==> config.mk <==
export PLATFORM = ihp-sg13g2
export DESIGN_NAME = chunked_serial_adder_flat
export DESIGN_NICKNAME = d
export VERILOG_FILES = /design/src/rtl/chunked_serial_adder_pkg.sv /design/src/rtl/chunked_serial_adder_if.sv /design/src/rtl/chunked_serial_adder_chunk_rca.sv /design/src/rtl/chunked_serial_adder.sv /design/src/flat_wrapper.sv
export SDC_FILE = /design/constraint.sdc
export NUM_CORES = 1
export LEC_CHECK = 0
export ABC_AREA = 1
export BUFFER_PORTS_ARGS = -buffer_cell sg13g2_buf_2
export CORE_MARGIN = 17
export CORE_UTILIZATION = 60
export DETAILED_ROUTE_END_ITERATION = 10
export PLACE_DENSITY = 0.88
export SLEW_MARGIN = 20
export SYNTH_ARGS = -nofsm -noshare
export SYNTH_HDL_FRONTEND = slang
export SYNTH_SLANG_ARGS = --single-unit
==> constraint.sdc <==
create_clock -name i_clk -period 3.95 [get_ports i_clk]
set_clock_uncertainty 0.15 [all_clocks]
set_input_delay 0.79 -clock i_clk [delete_from_list [all_inputs] [get_ports i_clk]]
set_output_delay 0.79 -clock i_clk [all_outputs]
set_load 0.03 [all_outputs]
==> src/rtl/chunked_serial_adder_pkg.sv <==
// Shared types and elaboration helpers for the chunked serial adder.
// Subtract mode is compiled in by defining CSA_SUB_EN.
package csa_pkg;

  typedef enum logic [1:0] {
    IDLE = 2'd0,
    RUN  = 2'd1,
    DONE = 2'd2
  } state_t;

  function automatic int csa_nchunk(input int width, input int chunk);
    return (chunk > 0) ? (width / chunk) : 0;
  endfunction

  function automatic bit csa_cfg_ok(input int width, input int chunk);
    return (chunk > 0) && (width > 0) && ((width % chunk) == 0);
  endfunction

endpackage

==> src/rtl/chunked_serial_adder_if.sv <==
// Operand/result valid-ready bundle for the chunked serial adder.
// The sub select only exists when CSA_SUB_EN is defined.
interface csa_if #(
  parameter int WIDTH = 32
);
  logic             in_valid;
  logic             in_ready;
  logic [WIDTH-1:0] x;
  logic [WIDTH-1:0] y;
  logic             cin;
`ifdef CSA_SUB_EN
  logic             sub;
`endif
  logic             out_valid;
  logic             out_ready;
  logic [WIDTH:0]   sum;

`ifdef CSA_SUB_EN
  modport master (
    output in_valid, x, y, cin, sub, out_ready,
    input  in_ready, out_valid, sum
  );
  modport slave (
    input  in_valid, x, y, cin, sub, out_ready,
    output in_ready, out_valid, sum
  );
`else
  modport master (
    output in_valid, x, y, cin, out_ready,
    input  in_ready, out_valid, sum
  );
  modport slave (
    input  in_valid, x, y, cin, out_ready,
    output in_ready, out_valid, sum
  );
`endif

endinterface

==> src/rtl/chunked_serial_adder_chunk_rca.sv <==
// Combinational CHUNK-bit ripple-carry adder: a chain of 1-bit full adders.
// Sets the per-cycle critical path of the serial adder.
module chunk_rca #(
  parameter int CHUNK = 8
) (
  input  logic [CHUNK-1:0] i_a,
  input  logic [CHUNK-1:0] i_b,
  input  logic             i_cin,
  output logic [CHUNK-1:0] o_s,
  output logic             o_cout
);

  always_comb begin
    logic w_c;
    o_s    = '0;
    w_c    = i_cin;
    for (int i = 0; i < CHUNK; i++) begin
      o_s[i] = i_a[i] ^ i_b[i] ^ w_c;
      w_c    = (i_a[i] & i_b[i]) | (w_c & (i_a[i] ^ i_b[i]));
    end
    o_cout = w_c;
  end

endmodule

==> src/rtl/chunked_serial_adder.sv <==
// WIDTH-bit adder computing CHUNK bits per clock with a registered inter-chunk carry.
// Define CSA_SUB_EN to add a subtract mode (x + ~y + 1, cin ignored).
module chunked_serial_adder
  import csa_pkg::*;
#(
  parameter int WIDTH = 32,
  parameter int CHUNK = 8
) (
  input  logic  i_clk,
  input  logic  i_reset,
  csa_if.slave  s_if
);

  localparam int NCHUNK = csa_nchunk(WIDTH, CHUNK);
  localparam int IDX_W  = (NCHUNK > 1) ? $clog2(NCHUNK) : 1;
  localparam logic [IDX_W-1:0] LAST_IDX = IDX_W'(NCHUNK - 1);

  if (!csa_cfg_ok(WIDTH, CHUNK)) begin : g_bad_cfg
    $error("chunked_serial_adder: WIDTH must be a positive multiple of CHUNK");
  end

  state_t           r_state;
  logic             r_in_ready;
  logic             r_out_valid;
  logic [WIDTH-1:0] r_x;
  logic [WIDTH-1:0] r_y;
  logic             r_carry;
  logic [IDX_W-1:0] r_idx;
  logic [WIDTH:0]   r_sum;

  logic [WIDTH-1:0] w_y_in;
  logic             w_c_in;
  logic [CHUNK-1:0] w_a;
  logic [CHUNK-1:0] w_b;
  logic [CHUNK-1:0] w_s;
  logic             w_cout;

  // Subtraction is folded into the operands at acceptance so RUN only ever adds.
`ifdef CSA_SUB_EN
  assign w_y_in = s_if.sub ? ~s_if.y : s_if.y;
  assign w_c_in = s_if.sub ? 1'b1 : s_if.cin;
`else
  assign w_y_in = s_if.y;
  assign w_c_in = s_if.cin;
`endif

  assign w_a = r_x[r_idx*CHUNK +: CHUNK];
  assign w_b = r_y[r_idx*CHUNK +: CHUNK];

  chunk_rca #(
    .CHUNK (CHUNK)
  ) u_chunk_rca (
    .i_a    (w_a),
    .i_b    (w_b),
    .i_cin  (r_carry),
    .o_s    (w_s),
    .o_cout (w_cout)
  );

  always_ff @(posedge i_clk) begin
    if (i_reset) begin
      r_state     <= IDLE;
      r_in_ready  <= 1'b1;
      r_out_valid <= 1'b0;
      r_x         <= '0;
      r_y         <= '0;
      r_carry     <= 1'b0;
      r_idx       <= '0;
      r_sum       <= '0;
    end else begin
      unique case (r_state)
        IDLE: begin
          if (s_if.in_valid) begin
            r_x        <= s_if.x;
            r_y        <= w_y_in;
            r_carry    <= w_c_in;
            r_idx      <= '0;
            r_in_ready <= 1'b0;
            r_state    <= RUN;
          end
        end
        RUN: begin
          r_sum[r_idx*CHUNK +: CHUNK] <= w_s;
          r_carry                     <= w_cout;
          if (r_idx == LAST_IDX) begin
            r_sum[WIDTH] <= w_cout;
            r_idx        <= '0;
            r_out_valid  <= 1'b1;
            r_state      <= DONE;
          end else begin
            r_idx <= r_idx + IDX_W'(1);
          end
        end
        DONE: begin
          // sum is left untouched here so it stays readable after the handshake.
          if (s_if.out_ready) begin
            r_out_valid <= 1'b0;
            r_in_ready  <= 1'b1;
            r_state     <= IDLE;
          end
        end
        default: begin
          r_out_valid <= 1'b0;
          r_in_ready  <= 1'b1;
          r_state     <= IDLE;
        end
      endcase
    end
  end

  assign s_if.in_ready  = r_in_ready;
  assign s_if.out_valid = r_out_valid;
  assign s_if.sum       = r_sum;

endmodule

==> src/flat_wrapper.sv <==
// flat-port wrapper written by rule: the top's interface ports become plain ports
module chunked_serial_adder_flat import csa_pkg::*;
#(
  parameter int WIDTH = 32,
  parameter int CHUNK = 8
)
  (i_clk, i_reset, s_if_in_valid, s_if_x, s_if_y, s_if_cin, s_if_out_ready, s_if_in_ready, s_if_out_valid, s_if_sum);
  csa_if #(.WIDTH(WIDTH)) s_if_i ();
  input  logic i_clk;
  input  logic i_reset;
  input wire logic [$bits(s_if_i.in_valid)-1:0] s_if_in_valid;
  input wire logic [$bits(s_if_i.x)-1:0] s_if_x;
  input wire logic [$bits(s_if_i.y)-1:0] s_if_y;
  input wire logic [$bits(s_if_i.cin)-1:0] s_if_cin;
  input wire logic [$bits(s_if_i.out_ready)-1:0] s_if_out_ready;
  output wire logic [$bits(s_if_i.in_ready)-1:0] s_if_in_ready;
  output wire logic [$bits(s_if_i.out_valid)-1:0] s_if_out_valid;
  output wire logic [$bits(s_if_i.sum)-1:0] s_if_sum;
  assign s_if_i.in_valid = s_if_in_valid;
  assign s_if_i.x = s_if_x;
  assign s_if_i.y = s_if_y;
  assign s_if_i.cin = s_if_cin;
  assign s_if_i.out_ready = s_if_out_ready;
  assign s_if_in_ready = s_if_i.in_ready;
  assign s_if_out_valid = s_if_i.out_valid;
  assign s_if_sum = s_if_i.sum;
  chunked_serial_adder #(.WIDTH(WIDTH), .CHUNK(CHUNK)) u_core (.i_clk(i_clk), .i_reset(i_reset), .s_if(s_if_i));
endmodule
==> ihp-sg13g2_excerpts/config.mk <==
# Excerpt of ihp-sg13g2/config.mk
# A value set with ?= is a default, which the design's own settings replace.
export DONT_USE_CELLS += \
sg13g2_lgcp_1 \
sg13g2_sighold \
sg13g2_slgcp_1 \
sg13g2_dfrbp_2
export IO_PLACER_V ?= Metal2
export IO_PLACER_H ?= Metal3
export CORE_MARGIN ?= 17.5
export PLACE_DENSITY ?= 0.65
export MIN_ROUTING_LAYER    ?= Metal2
export MAX_ROUTING_LAYER    ?= Metal5
==> ihp-sg13g2_excerpts/tech.lef <==
# Excerpt of ihp-sg13g2/lef/sg13g2_tech.lef
LAYER Metal1
  TYPE ROUTING ;
  DIRECTION HORIZONTAL ;
  PITCH 0.42 ;
  WIDTH 0.16 ;
END Metal1
LAYER Metal2
  TYPE ROUTING ;
  DIRECTION VERTICAL ;
  PITCH 0.48 ;
  WIDTH 0.20 ;
END Metal2
LAYER Metal3
  TYPE ROUTING ;
  DIRECTION HORIZONTAL ;
  PITCH 0.42 ;
  WIDTH 0.20 ;
END Metal3
LAYER Metal4
  TYPE ROUTING ;
  DIRECTION VERTICAL ;
  PITCH 0.48 ;
  WIDTH 0.20 ;
END Metal4
LAYER Metal5
  TYPE ROUTING ;
  DIRECTION HORIZONTAL ;
  PITCH 0.42 ;
  WIDTH 0.20 ;
END Metal5
# Excerpt of ihp-sg13g2/lef/sg13g2_stdcell.lef
SITE CoreSite
  CLASS CORE ;
  SIZE 0.48 BY 3.78 ;
END CoreSite
==> ihp-sg13g2_excerpts/setRC.tcl <==
# Excerpt of ihp-sg13g2/setRC.tcl
# kohm/um and pF/um, for estimates until the routed wires are extracted.
set_layer_rc -layer Metal2 -resistance 2.53519E-03 -capacitance 1.69121E-04
set_layer_rc -layer Metal3 -resistance 1.54329E-03 -capacitance 1.82832E-04
set_layer_rc -layer Metal4 -resistance 6.31424E-04 -capacitance 1.66454E-04
set_layer_rc -layer Metal5 -resistance 6.84051E-04 -capacitance 8.57431E-05
set_wire_rc -signal -resistance 2.07259E-03 -capacitance 1.73072E-04
set_wire_rc -clock -resistance 2.48603E-03 -capacitance 1.44812E-04
==> ihp-sg13g2_excerpts/cells.lib <==
/* An excerpt, not the whole library; the values are those that the flow read. It holds, for a
   selection of cell families, the type with the most total area after synthesis of the first run.
   Some cells of the worst setup path after layout of the first run are included. Delay tables are
   given for some arcs of that path. Further tables are examples, with their first few index points
   only. Other cells, attributes and tables are omitted. */
/* ihp-sg13g2/lib/sg13g2_stdcell_typ_1p20V_25C.lib */
library (sg13g2_stdcell_typ_1p20V_25C) {
  delay_model : table_lookup;
  capacitive_load_unit (1,pf);
  leakage_power_unit : "1pW";
  time_unit : "1ns";
  voltage_unit : "1V";
  input_threshold_pct_fall : 50;
  input_threshold_pct_rise : 50;
  nom_temperature : 25;
  nom_voltage : 1.2;
  output_threshold_pct_fall : 50;
  output_threshold_pct_rise : 50;
  slew_lower_threshold_pct_fall : 20;
  slew_lower_threshold_pct_rise : 20;
  slew_upper_threshold_pct_fall : 80;
  slew_upper_threshold_pct_rise : 80;
  operating_conditions (sg13g2_stdcell_typ_1p20V_25C) {
    process : 1;
    temperature : 25;
    voltage : 1.2;
  }
  lu_table_template (TIMING_DELAY_7x7ds1) {
    variable_1 : input_net_transition;
    variable_2 : total_output_net_capacitance;
  }
  power_lut_template (passive_POWER_7x1ds1) {
    variable_1 : input_transition_time;
  }
  cell (sg13g2_a21oi_1) {
    area : 9.072;
    cell_leakage_power : 114.477;
    pin (Y) {
      direction : "output";
      function : "!((A1*A2)+B1)";
    }
    pin (A1) {
      direction : "input";
      capacitance : 0.00301392;
    }
    pin (A2) {
      direction : "input";
      capacitance : 0.00304949;
    }
    pin (B1) {
      direction : "input";
      capacitance : 0.00287829;
    }
  }
  cell (sg13g2_dfrbpq_1) {
    area : 48.9888;
    cell_leakage_power : 510.516;
    pin (Q) {
      direction : "output";
      function : "IQ";
      timing () {
        related_pin : "CLK";
        timing_sense : non_unate;
        timing_type : rising_edge;
        cell_rise (TIMING_DELAY_7x7ds1) {
          index_1 ("0.0186, 0.0966, 0.174, 0.3294, 0.6408, 1.263, 2.5074");
          index_2 ("0.001, 0.0234, 0.039, 0.0648, 0.108, 0.18, 0.3");
          values ( \
            "0.156312, 0.221556, 0.264872, 0.336742, 0.456284, 0.655461, 0.98727", \
            "0.193883, 0.259702, 0.303134, 0.374646, 0.494267, 0.693571, 1.02603", \
            "0.219552, 0.28525, 0.328671, 0.400172, 0.519756, 0.718981, 1.05283", \
            "0.258003, 0.323679, 0.367198, 0.438686, 0.558207, 0.75734, 1.0894", \
            "0.313349, 0.378983, 0.422406, 0.494019, 0.613563, 0.812697, 1.14462", \
            "0.389671, 0.455303, 0.498808, 0.570266, 0.689911, 0.889149, 1.22102", \
            "0.492522, 0.55849, 0.601935, 0.673454, 0.793027, 0.992345, 1.32417" \
          );
        }
      }
    }
    pin (CLK) {
      direction : "input";
      capacitance : 0.00276968;
      internal_power () {
        rise_power (passive_POWER_7x1ds1) {
          index_1 ("0.0186, 0.0966, 0.174");
          values ( \
            "0.0110468, 0.0106605, 0.0106869" \
          );
        }
      }
    }
    pin (D) {
      direction : "input";
      capacitance : 0.00141962;
    }
    pin (RESET_B) {
      direction : "input";
      capacitance : 0.00508666;
    }
    ff (IQ,IQN) {
      clear : "RESET_B'";
      clocked_on : "CLK";
      next_state : "D";
    }
  }
  cell (sg13g2_inv_1) {
    area : 5.4432;
    cell_leakage_power : 63.0032;
    pin (Y) {
      direction : "output";
      function : "!(A)";
    }
    pin (A) {
      direction : "input";
      capacitance : 0.00286745;
    }
  }
  cell (sg13g2_nand2_2) {
    area : 10.8864;
    pin (Y) {
      direction : "output";
      function : "!(A*B)";
      timing () {
        related_pin : "A";
        timing_sense : negative_unate;
        timing_type : combinational;
        cell_fall (TIMING_DELAY_7x7ds1) {
          index_1 ("0.0186, 0.0966, 0.174, 0.3294, 0.6408, 1.263, 2.5074");
          index_2 ("0.001, 0.0468, 0.078, 0.1296, 0.216, 0.36, 0.6");
          values ( \
            "0.027759, 0.128487, 0.194985, 0.3049, 0.488909, 0.795165, 1.30555", \
            "0.0486642, 0.169885, 0.237191, 0.347275, 0.531201, 0.837848, 1.34838", \
            "0.0604594, 0.205843, 0.277278, 0.388975, 0.572965, 0.879277, 1.39052", \
            "0.0763355, 0.262417, 0.345925, 0.467489, 0.655471, 0.962134, 1.4726", \
            "0.099341, 0.346731, 0.452737, 0.598365, 0.809961, 1.12933, 1.64114", \
            "0.131764, 0.467953, 0.607116, 0.796369, 1.05556, 1.42464, 1.97195", \
            "0.178595, 0.631576, 0.82412, 1.07624, 1.41814, 1.88283, 2.53313" \
          );
        }
      }
    }
    pin (A) {
      direction : "input";
      capacitance : 0.00559162;
    }
    pin (B) {
      direction : "input";
      capacitance : 0.00571313;
    }
  }
  cell (sg13g2_o21ai_1) {
    area : 9.072;
    cell_leakage_power : 126.64;
    pin (Y) {
      direction : "output";
      function : "!((A1+A2)*B1)";
    }
    pin (A1) {
      direction : "input";
      capacitance : 0.00337155;
    }
    pin (A2) {
      direction : "input";
      capacitance : 0.0033406;
    }
    pin (B1) {
      direction : "input";
      capacitance : 0.00320963;
    }
  }
  cell (sg13g2_xnor2_1) {
    area : 14.5152;
    pin (Y) {
      direction : "output";
      function : "!(A^B)";
      timing () {
        related_pin : "B";
        timing_sense : non_unate;
        timing_type : combinational;
        cell_rise (TIMING_DELAY_7x7ds1) {
          index_1 ("0.0186, 0.0966, 0.174, 0.3294, 0.6408, 1.263, 2.5074");
          index_2 ("0.001, 0.0234, 0.039, 0.0648, 0.108, 0.18, 0.3");
          values ( \
            "0.04714, 0.18021, 0.270233, 0.418857, 0.667403, 1.08137, 1.77114", \
            "0.0754391, 0.216223, 0.306536, 0.455278, 0.70431, 1.11826, 1.80917", \
            "0.0931871, 0.250497, 0.341779, 0.490536, 0.739384, 1.15429, 1.84316", \
            "0.117208, 0.310498, 0.410206, 0.56315, 0.812356, 1.22616, 1.91621", \
            "0.149833, 0.402467, 0.524303, 0.697577, 0.959387, 1.37655, 2.06584", \
            "0.191337, 0.52849, 0.685582, 0.903255, 1.20989, 1.66133, 2.36013", \
            "0.243792, 0.692733, 0.905899, 1.19166, 1.58563, 2.13011, 2.91259" \
          );
        }
      }
    }
    pin (A) {
      direction : "input";
      capacitance : 0.00562179;
    }
    pin (B) {
      direction : "input";
      capacitance : 0.00508831;
    }
  }
}
## Cells and area after synthesis of the first run, for the excerpt's cell types

Cells by type:

| cell | count | area (µm²) |
|---|---|---|
| dfrbpq_1 | 104 | 5,094.8 |
| a21oi_1 | 114 | 1,034.2 |
| o21ai_1 | 102 | 925.3 |
| inv_1 | 79 | 430.0 |
| xnor2_1 | 12 | 174.2 |
| nand2_2 | 13 | 141.5 |
| types not in the excerpt (19) | 137 | 1,209.9 |
| total | 561 | 9,010.0 |

## Worst setup path after layout of the first run, arc by arc

With extracted wires. A load is pins plus wire; the timer also models wire resistance, so a delay can differ from the table's value at that load.

| launch | value |
|---|---|
| path kind | register to register |
| launch clock arrival | 0.3320 ns |

Arc by arc:

| cell | pins | edges | input wire delay (ns) | slew at the input (ns) | load capacitance (pF) | arc delay (ns) |
|---|---|---|---|---|---|---|
| dfrbpq_1 | CLK->Q | rise->rise | 0.0000 | 0.0372 | 0.0253 | 0.2359 |
| buf_1 | A->X | rise->rise | 0.0002 | 0.1086 | 0.0435 | 0.2084 |
| nor2_2 | A->Y | rise->fall | 0.0004 | 0.1821 | 0.0136 | 0.0964 |
| buf_1 | A->X | fall->fall | 0.0001 | 0.0617 | 0.0347 | 0.1518 |
| buf_1 | A->X | fall->fall | 0.0006 | 0.1130 | 0.0357 | 0.1738 |
| nand2_1 | A->Y | fall->rise | 0.0002 | 0.1162 | 0.0037 | 0.0575 |
| nand2_1 | A->Y | rise->fall | 0.0000 | 0.0438 | 0.0044 | 0.0529 |
| nor2_1 | B->Y | fall->rise | 0.0000 | 0.0407 | 0.0115 | 0.1054 |
| nand2_1 | B->Y | rise->fall | 0.0001 | 0.1113 | 0.0093 | 0.1024 |
| a21oi_2 | A1->Y | fall->rise | 0.0000 | 0.0751 | 0.0112 | 0.0921 |
| o21ai_1 | A2->Y | rise->fall | 0.0001 | 0.0732 | 0.0090 | 0.0920 |
| nand2_1 | A->Y | fall->rise | 0.0000 | 0.0706 | 0.0081 | 0.0616 |
| nand2_2 | A->Y | rise->fall | 0.0001 | 0.0587 | 0.0137 | 0.0692 |
| nand2_2 | A->Y | fall->rise | 0.0002 | 0.0568 | 0.0066 | 0.0391 |
| nand2_2 | A->Y | rise->fall | 0.0000 | 0.0447 | 0.0128 | 0.0623 |
| nand2_2 | A->Y | fall->rise | 0.0002 | 0.0521 | 0.0066 | 0.0378 |
| nand2_2 | A->Y | rise->fall | 0.0001 | 0.0419 | 0.0124 | 0.0605 |
| nand2_2 | A->Y | fall->rise | 0.0001 | 0.0506 | 0.0064 | 0.0370 |
| nand2_2 | A->Y | rise->fall | 0.0000 | 0.0438 | 0.0117 | 0.0595 |
| nand2_2 | A->Y | fall->rise | 0.0001 | 0.0490 | 0.0063 | 0.0363 |
| nand2_2 | A->Y | rise->fall | 0.0000 | 0.0427 | 0.0092 | 0.0534 |
| xnor2_1 | B->Y | fall->rise | 0.0000 | 0.0421 | 0.0189 | 0.1638 |
| a21oi_1 | A1->Y | rise->fall | 0.0002 | 0.1871 | 0.0031 | 0.1013 |

| end of the path | value |
|---|---|
| arrival | 2.4854 ns |
| data required time | 4.0069 ns |
| path slack | 1.5215 ns |

==> reports/summary.txt, run 1 <==
Status: finished, violations left
Failing checks: fanout limit
Dominant cell type by area after synthesis: dfrbpq_1
Yosys reg bits: 104
CTS tree: done
Clk buf depth: 2
CTS resizes: 0
Required time of the critical path: 4010 ps
Fmax: 411.8 MHz
Setup bufs post-CTS: 0
First-pass GRT wire length: 28.86 mm
DR iter-0 viols: 269
Mapped cell area: 9010 um^2
R2r startpoint: u_core.r_idx[0]$_SDFFE_PP0P_
Synth top area share: 56.55%
Fin. Hold Viols: 0
Via count: 4,445
Yosys warning count: 1
Worst hold path endpoint: u_core.r_y[31]$_SDFFE_PP0P_
Clock-pin slew on the worst setup and hold paths: 40 ps
HPWL after DPL: 15.15 mm
Count of different cell masters after synthesis: 25
Slew @ Worst Pin: 276.3 ps
Buffers and inverters on the worst path: 3
Final Util: 78.21%
Sequential fraction of the synthesis area: 56.55%
Max-fanout violation count: 1
Starting Density: 63.07%
WP data arrival: 2490 ps
CP startpoint kind: register
Cell Chain, Critical Path: buf_1, nor2_2, buf_1, buf_1, nand2_1, nand2_1, nor2_1, nand2_1, a21oi_2, o21ai_1, nand2_1, nand2_2, nand2_2, nand2_2, nand2_2, nand2_2, nand2_2, nand2_2, nand2_2, nand2_2, xnor2_1, a21oi_1
DRT Metal2 WL: 10.30 mm
R2r worst-path depth: 22
Post-layout total power: 2.340 mW
# IOs: 104
Total length of routed Metal4 wires: 784 um
DR vias/cell: 5.515
Antenna cells: 0
Tcrit/Tclk final: 61.48%
H-tree Lvls: 4
1st-pass router iterations: 4
Area delta synth->final: 24.00%
CTS Buf Count: 17
Mean post-synth cell area: 16.06 um^2
Total Routing Usage GR: 10.31%
Final setup TNS: 0 ps
Root Buffer: buf_4
Hold WS: 142.8 ps
Initial antenna violation count: 0
Leakage power: 257.5 nW
CP max stage delay: 240 ps
Cell count after synthesis: 561
Global route overflow: 0
Die X: 156.5 um
Total core area: 14,290 um^2
Detailed-route DRC error count: 0
Critical path's most frequent cell: nand2_2
Kind of critical path: register to register
Layout cell share with drive strength beyond 1: 17.25%
Worst-Skew Late Latency: 330 ps
Layout Nets: 869
Tap Count: 0
Core Rows: 31
Hold Crit Depth: 2
Crit Path Max Fanout: 8
CP delay by family, top: simple AND/OR/NAND/NOR gates
Main synth FF type: dfrbpq_1
Hold_sp: u_core.r_y[31]$_SDFFE_PP0P_
Die ar.: 24,510 um^2
Hold Path Class: register to register
Slowest-stage cell, CP: dfrbpq_1
Worst Setup End Kind: register
Setup violations, final: 0
Power per cell area: 209.4 nW/um^2
Hold_buf cts: 0
Final Critical Period: 2429 ps
Slew margin rel.: 88.98%
Vias in the first global route: 4,403
Pin count of the biggest net entering global routing: 17
Top post-synthesis cells by area: dfrbpq_1 57%, a21oi_1 11%, o21ai_1 10%, inv_1 4.8%, nand2_1 3.6%
Gpl congestion: 0.5211
Reg2reg end: u_core.s_if.sum[15]$_SDFFE_PP0P_
Metal3 routed WL: 7.401 mm
RSZ-0062 raised after global routing: false
Max-Cap Viols: 0
Port Buf Inserts: 103
Max VDD drop: 0.004564 V
Wirelength, routed: 18.48 mm
Setup slack, reg-to-reg: 1520 ps
Per-cell routed wire length: 22.93 um
Antenna viol nets, final: 0
Clock sinks: 104
Die Span Y: 156.5 um
Fin. max-slew vios: 0
==> worst max-delay path by stage <==
| stage | slack [ps] | start | end | depth (start not counted) |
|---|---|---|---|---|
| CTS | 1530 | u_core.r_idx[0]$_SDFFE_PP0P_ | u_core.s_if.sum[15]$_SDFFE_PP0P_ | 22 |
| global route | 1310 | u_core.r_idx[0]$_SDFFE_PP0P_ | u_core.s_if.sum[15]$_SDFFE_PP0P_ | 22 |
| floorplan | 2210 | u_core.r_idx[0]$_SDFFE_PP0P_ | u_core.s_if.sum[15]$_SDFFE_PP0P_ | 21 |
| finish | 1520 | u_core.r_idx[0]$_SDFFE_PP0P_ | u_core.s_if.sum[15]$_SDFFE_PP0P_ | 22 |
| detailed placement | 1560 | u_core.r_idx[0]$_SDFFE_PP0P_ | u_core.s_if.sum[15]$_SDFFE_PP0P_ | 22 |
| global placement | 1700 | u_core.r_idx[0]$_SDFFE_PP0P_ | u_core.s_if.sum[23]$_SDFFE_PP0P_ | 22 |
==> area by class of cell <==
class | instances | area, um^2
Sequential cell | 104 | 5095
Multi-Input combinational cell | 339 | 3143
Fill cell | 626 | 3114
Timing Repair Buffer | 154 | 1305
Tie cell | 104 | 754.8
Inverter | 80 | 440.9
Clock buffer | 17 | 391.9
Clock inverter | 8 | 43.55
==> layer usage <==
metal | share of wire (%) | GRT usage, % | up-vias
Metal3 | 40 | 14.48 | 134
Metal5 | 0 | 0 | -
Metal1 | - | - | 2331
Metal4 | 4.2 | 0.2978 | 0
Metal2 | 56 | 28.02 | 1980
==> per-stage QoR <==
| step | worst slack (ps) | area (um^2) | std cells |
|---|---|---|---|
| 2_1_floorplan | 2211 | 9758 | 664 |
| 3_3_place_gp | 1702 | 10740 | 781 |
| 5_1_grt | 1306 | 11170 | 806 |
| 6_report | 1521 | 11170 | 806 |
| 3_5_place_dp | 1557 | 10740 | 781 |
| 4_1_cts | 1533 | 11170 | 806 |
==> sequential cells by signal, indices dropped and copies added, names as in the netlist <==
signal / count
u_core.s_if.out_valid: 1
u_core.s_if.sum: 33
u_core.r_carry: 1
u_core.r_y: 32
u_core.s_if.in_ready: 1
u_core.r_idx: 2
u_core.r_x: 32
u_core.r_state: 2
==> worst min-delay path: stages, from the launching register on <==
cell,delay (ps)
dfrbpq_1,180
inv_1,30
a21oi_1,50
==> synth_stat cells, types with 7 or more instances <==
cell type	count
a21oi_1	114
dfrbpq_1	104
o21ai_1	102
inv_1	79
nand2_1	45
buf_1	31
nor2_1	14
nand2_2	13
xnor2_1	12
a221oi_1	8
a22oi_1	8
nand3_1	7
==> logic make-up (layout without fill, tap and decap cells) <==
group	Yosys count	after routing	synth area share, %
buffers and inverters	117	259	8.498
AND/OR/NAND/NOR	91	91	8.317
XOR/XNOR	14	14	2.255
flip-flops	104	104	56.55
other	1	104	0.08055
AO/OA/AOI/OAI	234	234	24.30
==> cell usage in the layout, fill, tap and decap left out, drive strengths merged, types with 4 or more instances in the layout <==
master    n
nand2b    4
inv      88
buf     171
a22oi     8
dfrbpq  104
xnor2    12
nand3     7
a21oi   115
nor2     18
nand2    58
a221oi    8
o21ai   102
tiehi   104
==> report_power, final <==
part	switching [mW]	internal, mW	total (mW)
logic	0.160	0.0821	0.242
registers	0.0288	1.51	1.54
clock network	0.251	0.312	0.563
total	0.439	1.90	2.34
(Power assumes the default switching activity.)
==> inputs of run 2 (changes only) <==
--- a/config.mk
+++ b/config.mk
@@ -5,12 +5,12 @@
 export SDC_FILE = /design/constraint.sdc
 export NUM_CORES = 1
 export LEC_CHECK = 0
-export ABC_AREA = 1
+export ABC_AREA = 0
 export BUFFER_PORTS_ARGS = -buffer_cell sg13g2_buf_2
 export CORE_MARGIN = 17
-export CORE_UTILIZATION = 60
+export CORE_UTILIZATION = 51
 export DETAILED_ROUTE_END_ITERATION = 10
-export PLACE_DENSITY = 0.88
+export PLACE_DENSITY = 0.79
 export SLEW_MARGIN = 20
 export SYNTH_ARGS = -nofsm -noshare
 export SYNTH_HDL_FRONTEND = slang
==> constraint.sdc (replaced) <==
create_clock -name i_clk -period 2.1 [get_ports i_clk]
set_clock_uncertainty 0.15 [all_clocks]
set_input_delay 0.42 -clock i_clk [delete_from_list [all_inputs] [get_ports i_clk]]
set_output_delay 0.42 -clock i_clk [all_outputs]
set_load 0.03 [all_outputs]
==> run 2 against run 1 <==
  * The run still ends with fanout limit unresolved
  * Clock-buffer cell count did not move
  * Area after synthesis grew 5.9%
  * Clock power grew 90%
  * Core utilization down 14 points
  * Global-route usage down 1.5 points
  * Non-clock buffer count increased by 6
  * Die area up 19%
  * Cell count fell by 0.50%
  * Cell area grew 4.4%
==> reports/summary.txt, run 2 <==
Final Critical Period: 1997 ps (-431.8 ps)
R2r startpoint: u_core.r_idx[0]$_SDFFE_PP0P_
# IOs: 104 (unchanged)
Die ar.: 29,170 um^2 (+19%)
FF/Latch Area: 5095 um^2 (unchanged)
Reg2reg end: u_core.s_if.sum[6]$_SDFFE_PP0P_
Fin area: 11,660 um^2 (+4.4%)
Yosys warning count: 1 (unchanged)
Starting Density: 52.91% (-10 points)
CTS Buf Count: 17 (unchanged)
Fmax: 500.8 MHz (+22%)
Layout Nets: 865 (-0.46%)
Global route overflow: 0 (unchanged)
Multi-input gate area: 3975 um^2 (+27%)
Core Rows: 35 (+13%)
Layout cell share with drive strength beyond 1: 16.08% (-1.2 points)
Die Span Y: 170.8 um (+9.1%)
Buffers and inverters on the worst path: 2 (-1)
Yosys reg bits: 104 (unchanged)
Most frequent cells in the layout: 169 x nand2_1, 109 x buf_2, 104 x dfrbpq_1, 104 x tiehi, 102 x a21oi_1
Hold Path Class: input port to register
RSZ-0062 raised after global routing: false
Clock sinks: 104 (unchanged)
Total core area: 18,040 um^2 (+26%)
Root Buffer: buf_4
Pin count of the biggest net entering global routing: 17 (unchanged)
Per-cell routed wire length: 23.63 um (+3.1%)
Hold_sp: s_if_x[1]
Max VDD drop: 0.006335 V (+39%)
Dominant cell type by area after synthesis: dfrbpq_1
Setup violations, final: 0 (unchanged)
Mapped cell area: 9542 um^2 (+5.9%)
Post-synth top cells: 169 x nand2_1, 104 x dfrbpq_1, 102 x a21oi_1
Top post-synthesis cells by area: dfrbpq_1 53%, nand2_1 13%, a21oi_1 9.7%, mux4_1 6.4%, buf_1 3.1%
CP startpoint kind: register
Placed instance area: 11,210 um^2 (+4.4%)
Antenna viol nets, final: 0 (unchanged)
Top-count cell post-synth: nand2_1
Slew margin rel.: 86.92% (-2.1 points)
CP delay by family, top: simple AND/OR/NAND/NOR gates
Main synth FF type: dfrbpq_1
Antenna cells: 0 (unchanged)
Max-Cap Viols: 0 (unchanged)
Critical path's most frequent cell: buf_2
Commonest non-fill, non-tap cell in the layout: nand2_1
Tcrit/Tclk final: 95.08% (+34 points)
Count of different cell masters after synthesis: 31 (+24%)
Fin. Hold Viols: 0 (unchanged)
Vias in the first global route: 4,553 (+3.4%)
Max-fanout violation count: 1 (unchanged)
Detailed-route DRC error count: 0 (unchanged)
Worst hold path endpoint: u_core.r_x[1]$_SDFFE_PP0P_
Hold_buf cts: 0 (unchanged)
Kind of critical path: register to register
WP data arrival: 2050 ps (-440 ps)
DR iter-0 viols: 193 (-28%)
CTS tree: done
H-tree Lvls: 4 (unchanged)
HPWL after DPL: 15.35 mm (+1.3%)
Die X: 170.8 um (+9.1%)
Failing checks: fanout limit
Sequential fraction of the synthesis area: 53.39% (-3.2 points)
Clk buf depth: 2 (unchanged)
Wirelength, routed: 18.95 mm (+2.6%)
Slew @ Worst Pin: 328.1 ps (+51.77 ps)
Final setup TNS: 0 ps (unchanged)
Worst Setup End Kind: register
Cell count after synthesis: 560 (-0.18%)
Clock-pin slew on the worst setup and hold paths: 40 ps (about the same)
Power per cell area: 369.1 nW/um^2 (+76%)
Total Routing Usage GR: 8.835% (-1.5 points)
CP max stage delay: 320 ps (+80 ps)
R2r worst-path depth: 10 (-55%)
Largest register FFs: 33 (unchanged)
Area delta synth->final: 22.25%
Status: finished, violations left
Tap Count: 0 (unchanged)
Slowest-stage cell, CP: mux4_1
Setup slack, reg-to-reg: 100 ps (-1420 ps)
Required time of the critical path: 2150 ps (-1860 ps)
Leakage power: 453.0 nW (+76%)
Crit Path Max Fanout: 8 (unchanged)
Post-layout total power: 4.306 mW (+84%)
Gpl congestion: 0.5445 (+4.5%)
First-pass GRT wire length: 29.33 mm (+1.6%)
Fin. max-slew vios: 0 (unchanged)
DR vias/cell: 5.560 (+0.82%)
Mean post-synth cell area: 17.04 um^2 (+6.1%)
Fillers: 934 (+49%)
Cell Chain, Critical Path: buf_2, mux4_1, a22oi_1, nand2b_1, a21oi_2, nor3_1, nor4_2, nand4_1, buf_2, a21oi_1
Synth top area share: 53.39% (-3.2 points)
Initial antenna violation count: 0 (unchanged)
Hold Crit Depth: 3 (+1)
Worst-Skew Late Latency: 340 ps (about the same)
Via count: 4,459 (+0.31%)
Port Buf Inserts: 103 (unchanged)
1st-pass router iterations: 4 (unchanged)
run 2: changes by cell type in the layout (fill, tap and decap cells not counted), sizes merged, moves of 8 or more:
cell | previous run | this run
nor2 | 18 | 10
a21oi | 115 | 103
o21ai | 102 | 21
nor3 | 1 | 13
inv | 88 | 15
nand3 | 7 | 19
nand2 | 58 | 169
mux4 | 0 | 16
run 2: power by group:
part           switching (mW)  internal [mW]  total [mW]
registers              0.0354           2.78        2.82
clock network           0.483          0.587        1.07
logic                   0.244          0.172       0.416
total                   0.763           3.54        4.31
run 2: cells by family after synthesis:
group / synth area share [%]
AOI/OAI and AO/OA: 12.63
xor gates and xnor gates: 2.130
buffers and inverters: 4.868
DFF: 53.39
muxes: 7.340
other: 0.07606
and+or+nand+nor: 19.57
run 2: timing repair:
action / 4_1_cts / 5_1_grt
endpoints found under the setup margin: 0 / 5
resized for setup: 0 / 2
setup buffers: 0 / 2
run 2: how the worst max path moves through the flow:
stage                                  endpoint  depth (start not counted)                    startpoint  slack, ps
2_1_floorplan  u_core.s_if.sum[22]$_SDFFE_PP0P_                         10  u_core.r_idx[0]$_SDFFE_PP0P_        350
3_3_place_gp        u_core.r_carry$_SDFFE_PP0P_                          9  u_core.r_idx[0]$_SDFFE_PP0P_        170
3_5_place_dp    u_core.s_if.sum[6]$_SDFFE_PP0P_                          9  u_core.r_idx[1]$_SDFFE_PP0P_         70
5_1_grt        u_core.s_if.sum[31]$_SDFFE_PP0P_                         10  u_core.r_idx[0]$_SDFFE_PP0P_          1
4_1_cts         u_core.s_if.sum[6]$_SDFFE_PP0P_                          9  u_core.r_idx[1]$_SDFFE_PP0P_         50
6_report        u_core.s_if.sum[6]$_SDFFE_PP0P_                         10  u_core.r_idx[0]$_SDFFE_PP0P_        100
run 2: layout make-up:
| type | instances | share of cell area, % |
|---|---|---|
| clock inverters | 8 | 0.3733 |
| inverters | 7 | 0.3266 |
| flip-flops and latches | 104 | 43.68 |
| tie cells | 104 | 6.471 |
| clock buffers | 17 | 3.360 |
| multi-input cells | 402 | 34.08 |
| repair buffers | 160 | 11.71 |
run 2: through the flow:
stage / utilization [%] / instances / hold WS, ps / setup slack [ps]
finish: 64.68 / 802 / 101.6 / 103.3
global route: 64.68 / 802 / 70.83 / 1.005
CTS: 64.56 / 800 / 87.72 / 47.52
detailed placement: 62.14 / 775 / 142.0 / 72.42
global placement: 62.14 / 775 / 135.7 / 173.8
floorplan: - / 663 / 127.2 / 353.9
run 2: metal layers:
metal	vias up	global-route usage, %	wire length [um]
Metal1	2377	-	-
Metal3	132	13.72	8097
Metal4	4	0.3895	772
Metal2	1946	22.20	10040
Metal5	-	0	43
run 2: worst reg2reg max path: cells and delay by family, from the launching register on:
family                 cells  stage delay, ps
AND/OR/NAND/NOR            4             520
multiplexers               1             320
AO/OA/AOI/OAI              3             380
buffers and inverters      2             320
flip-flops                 1             190
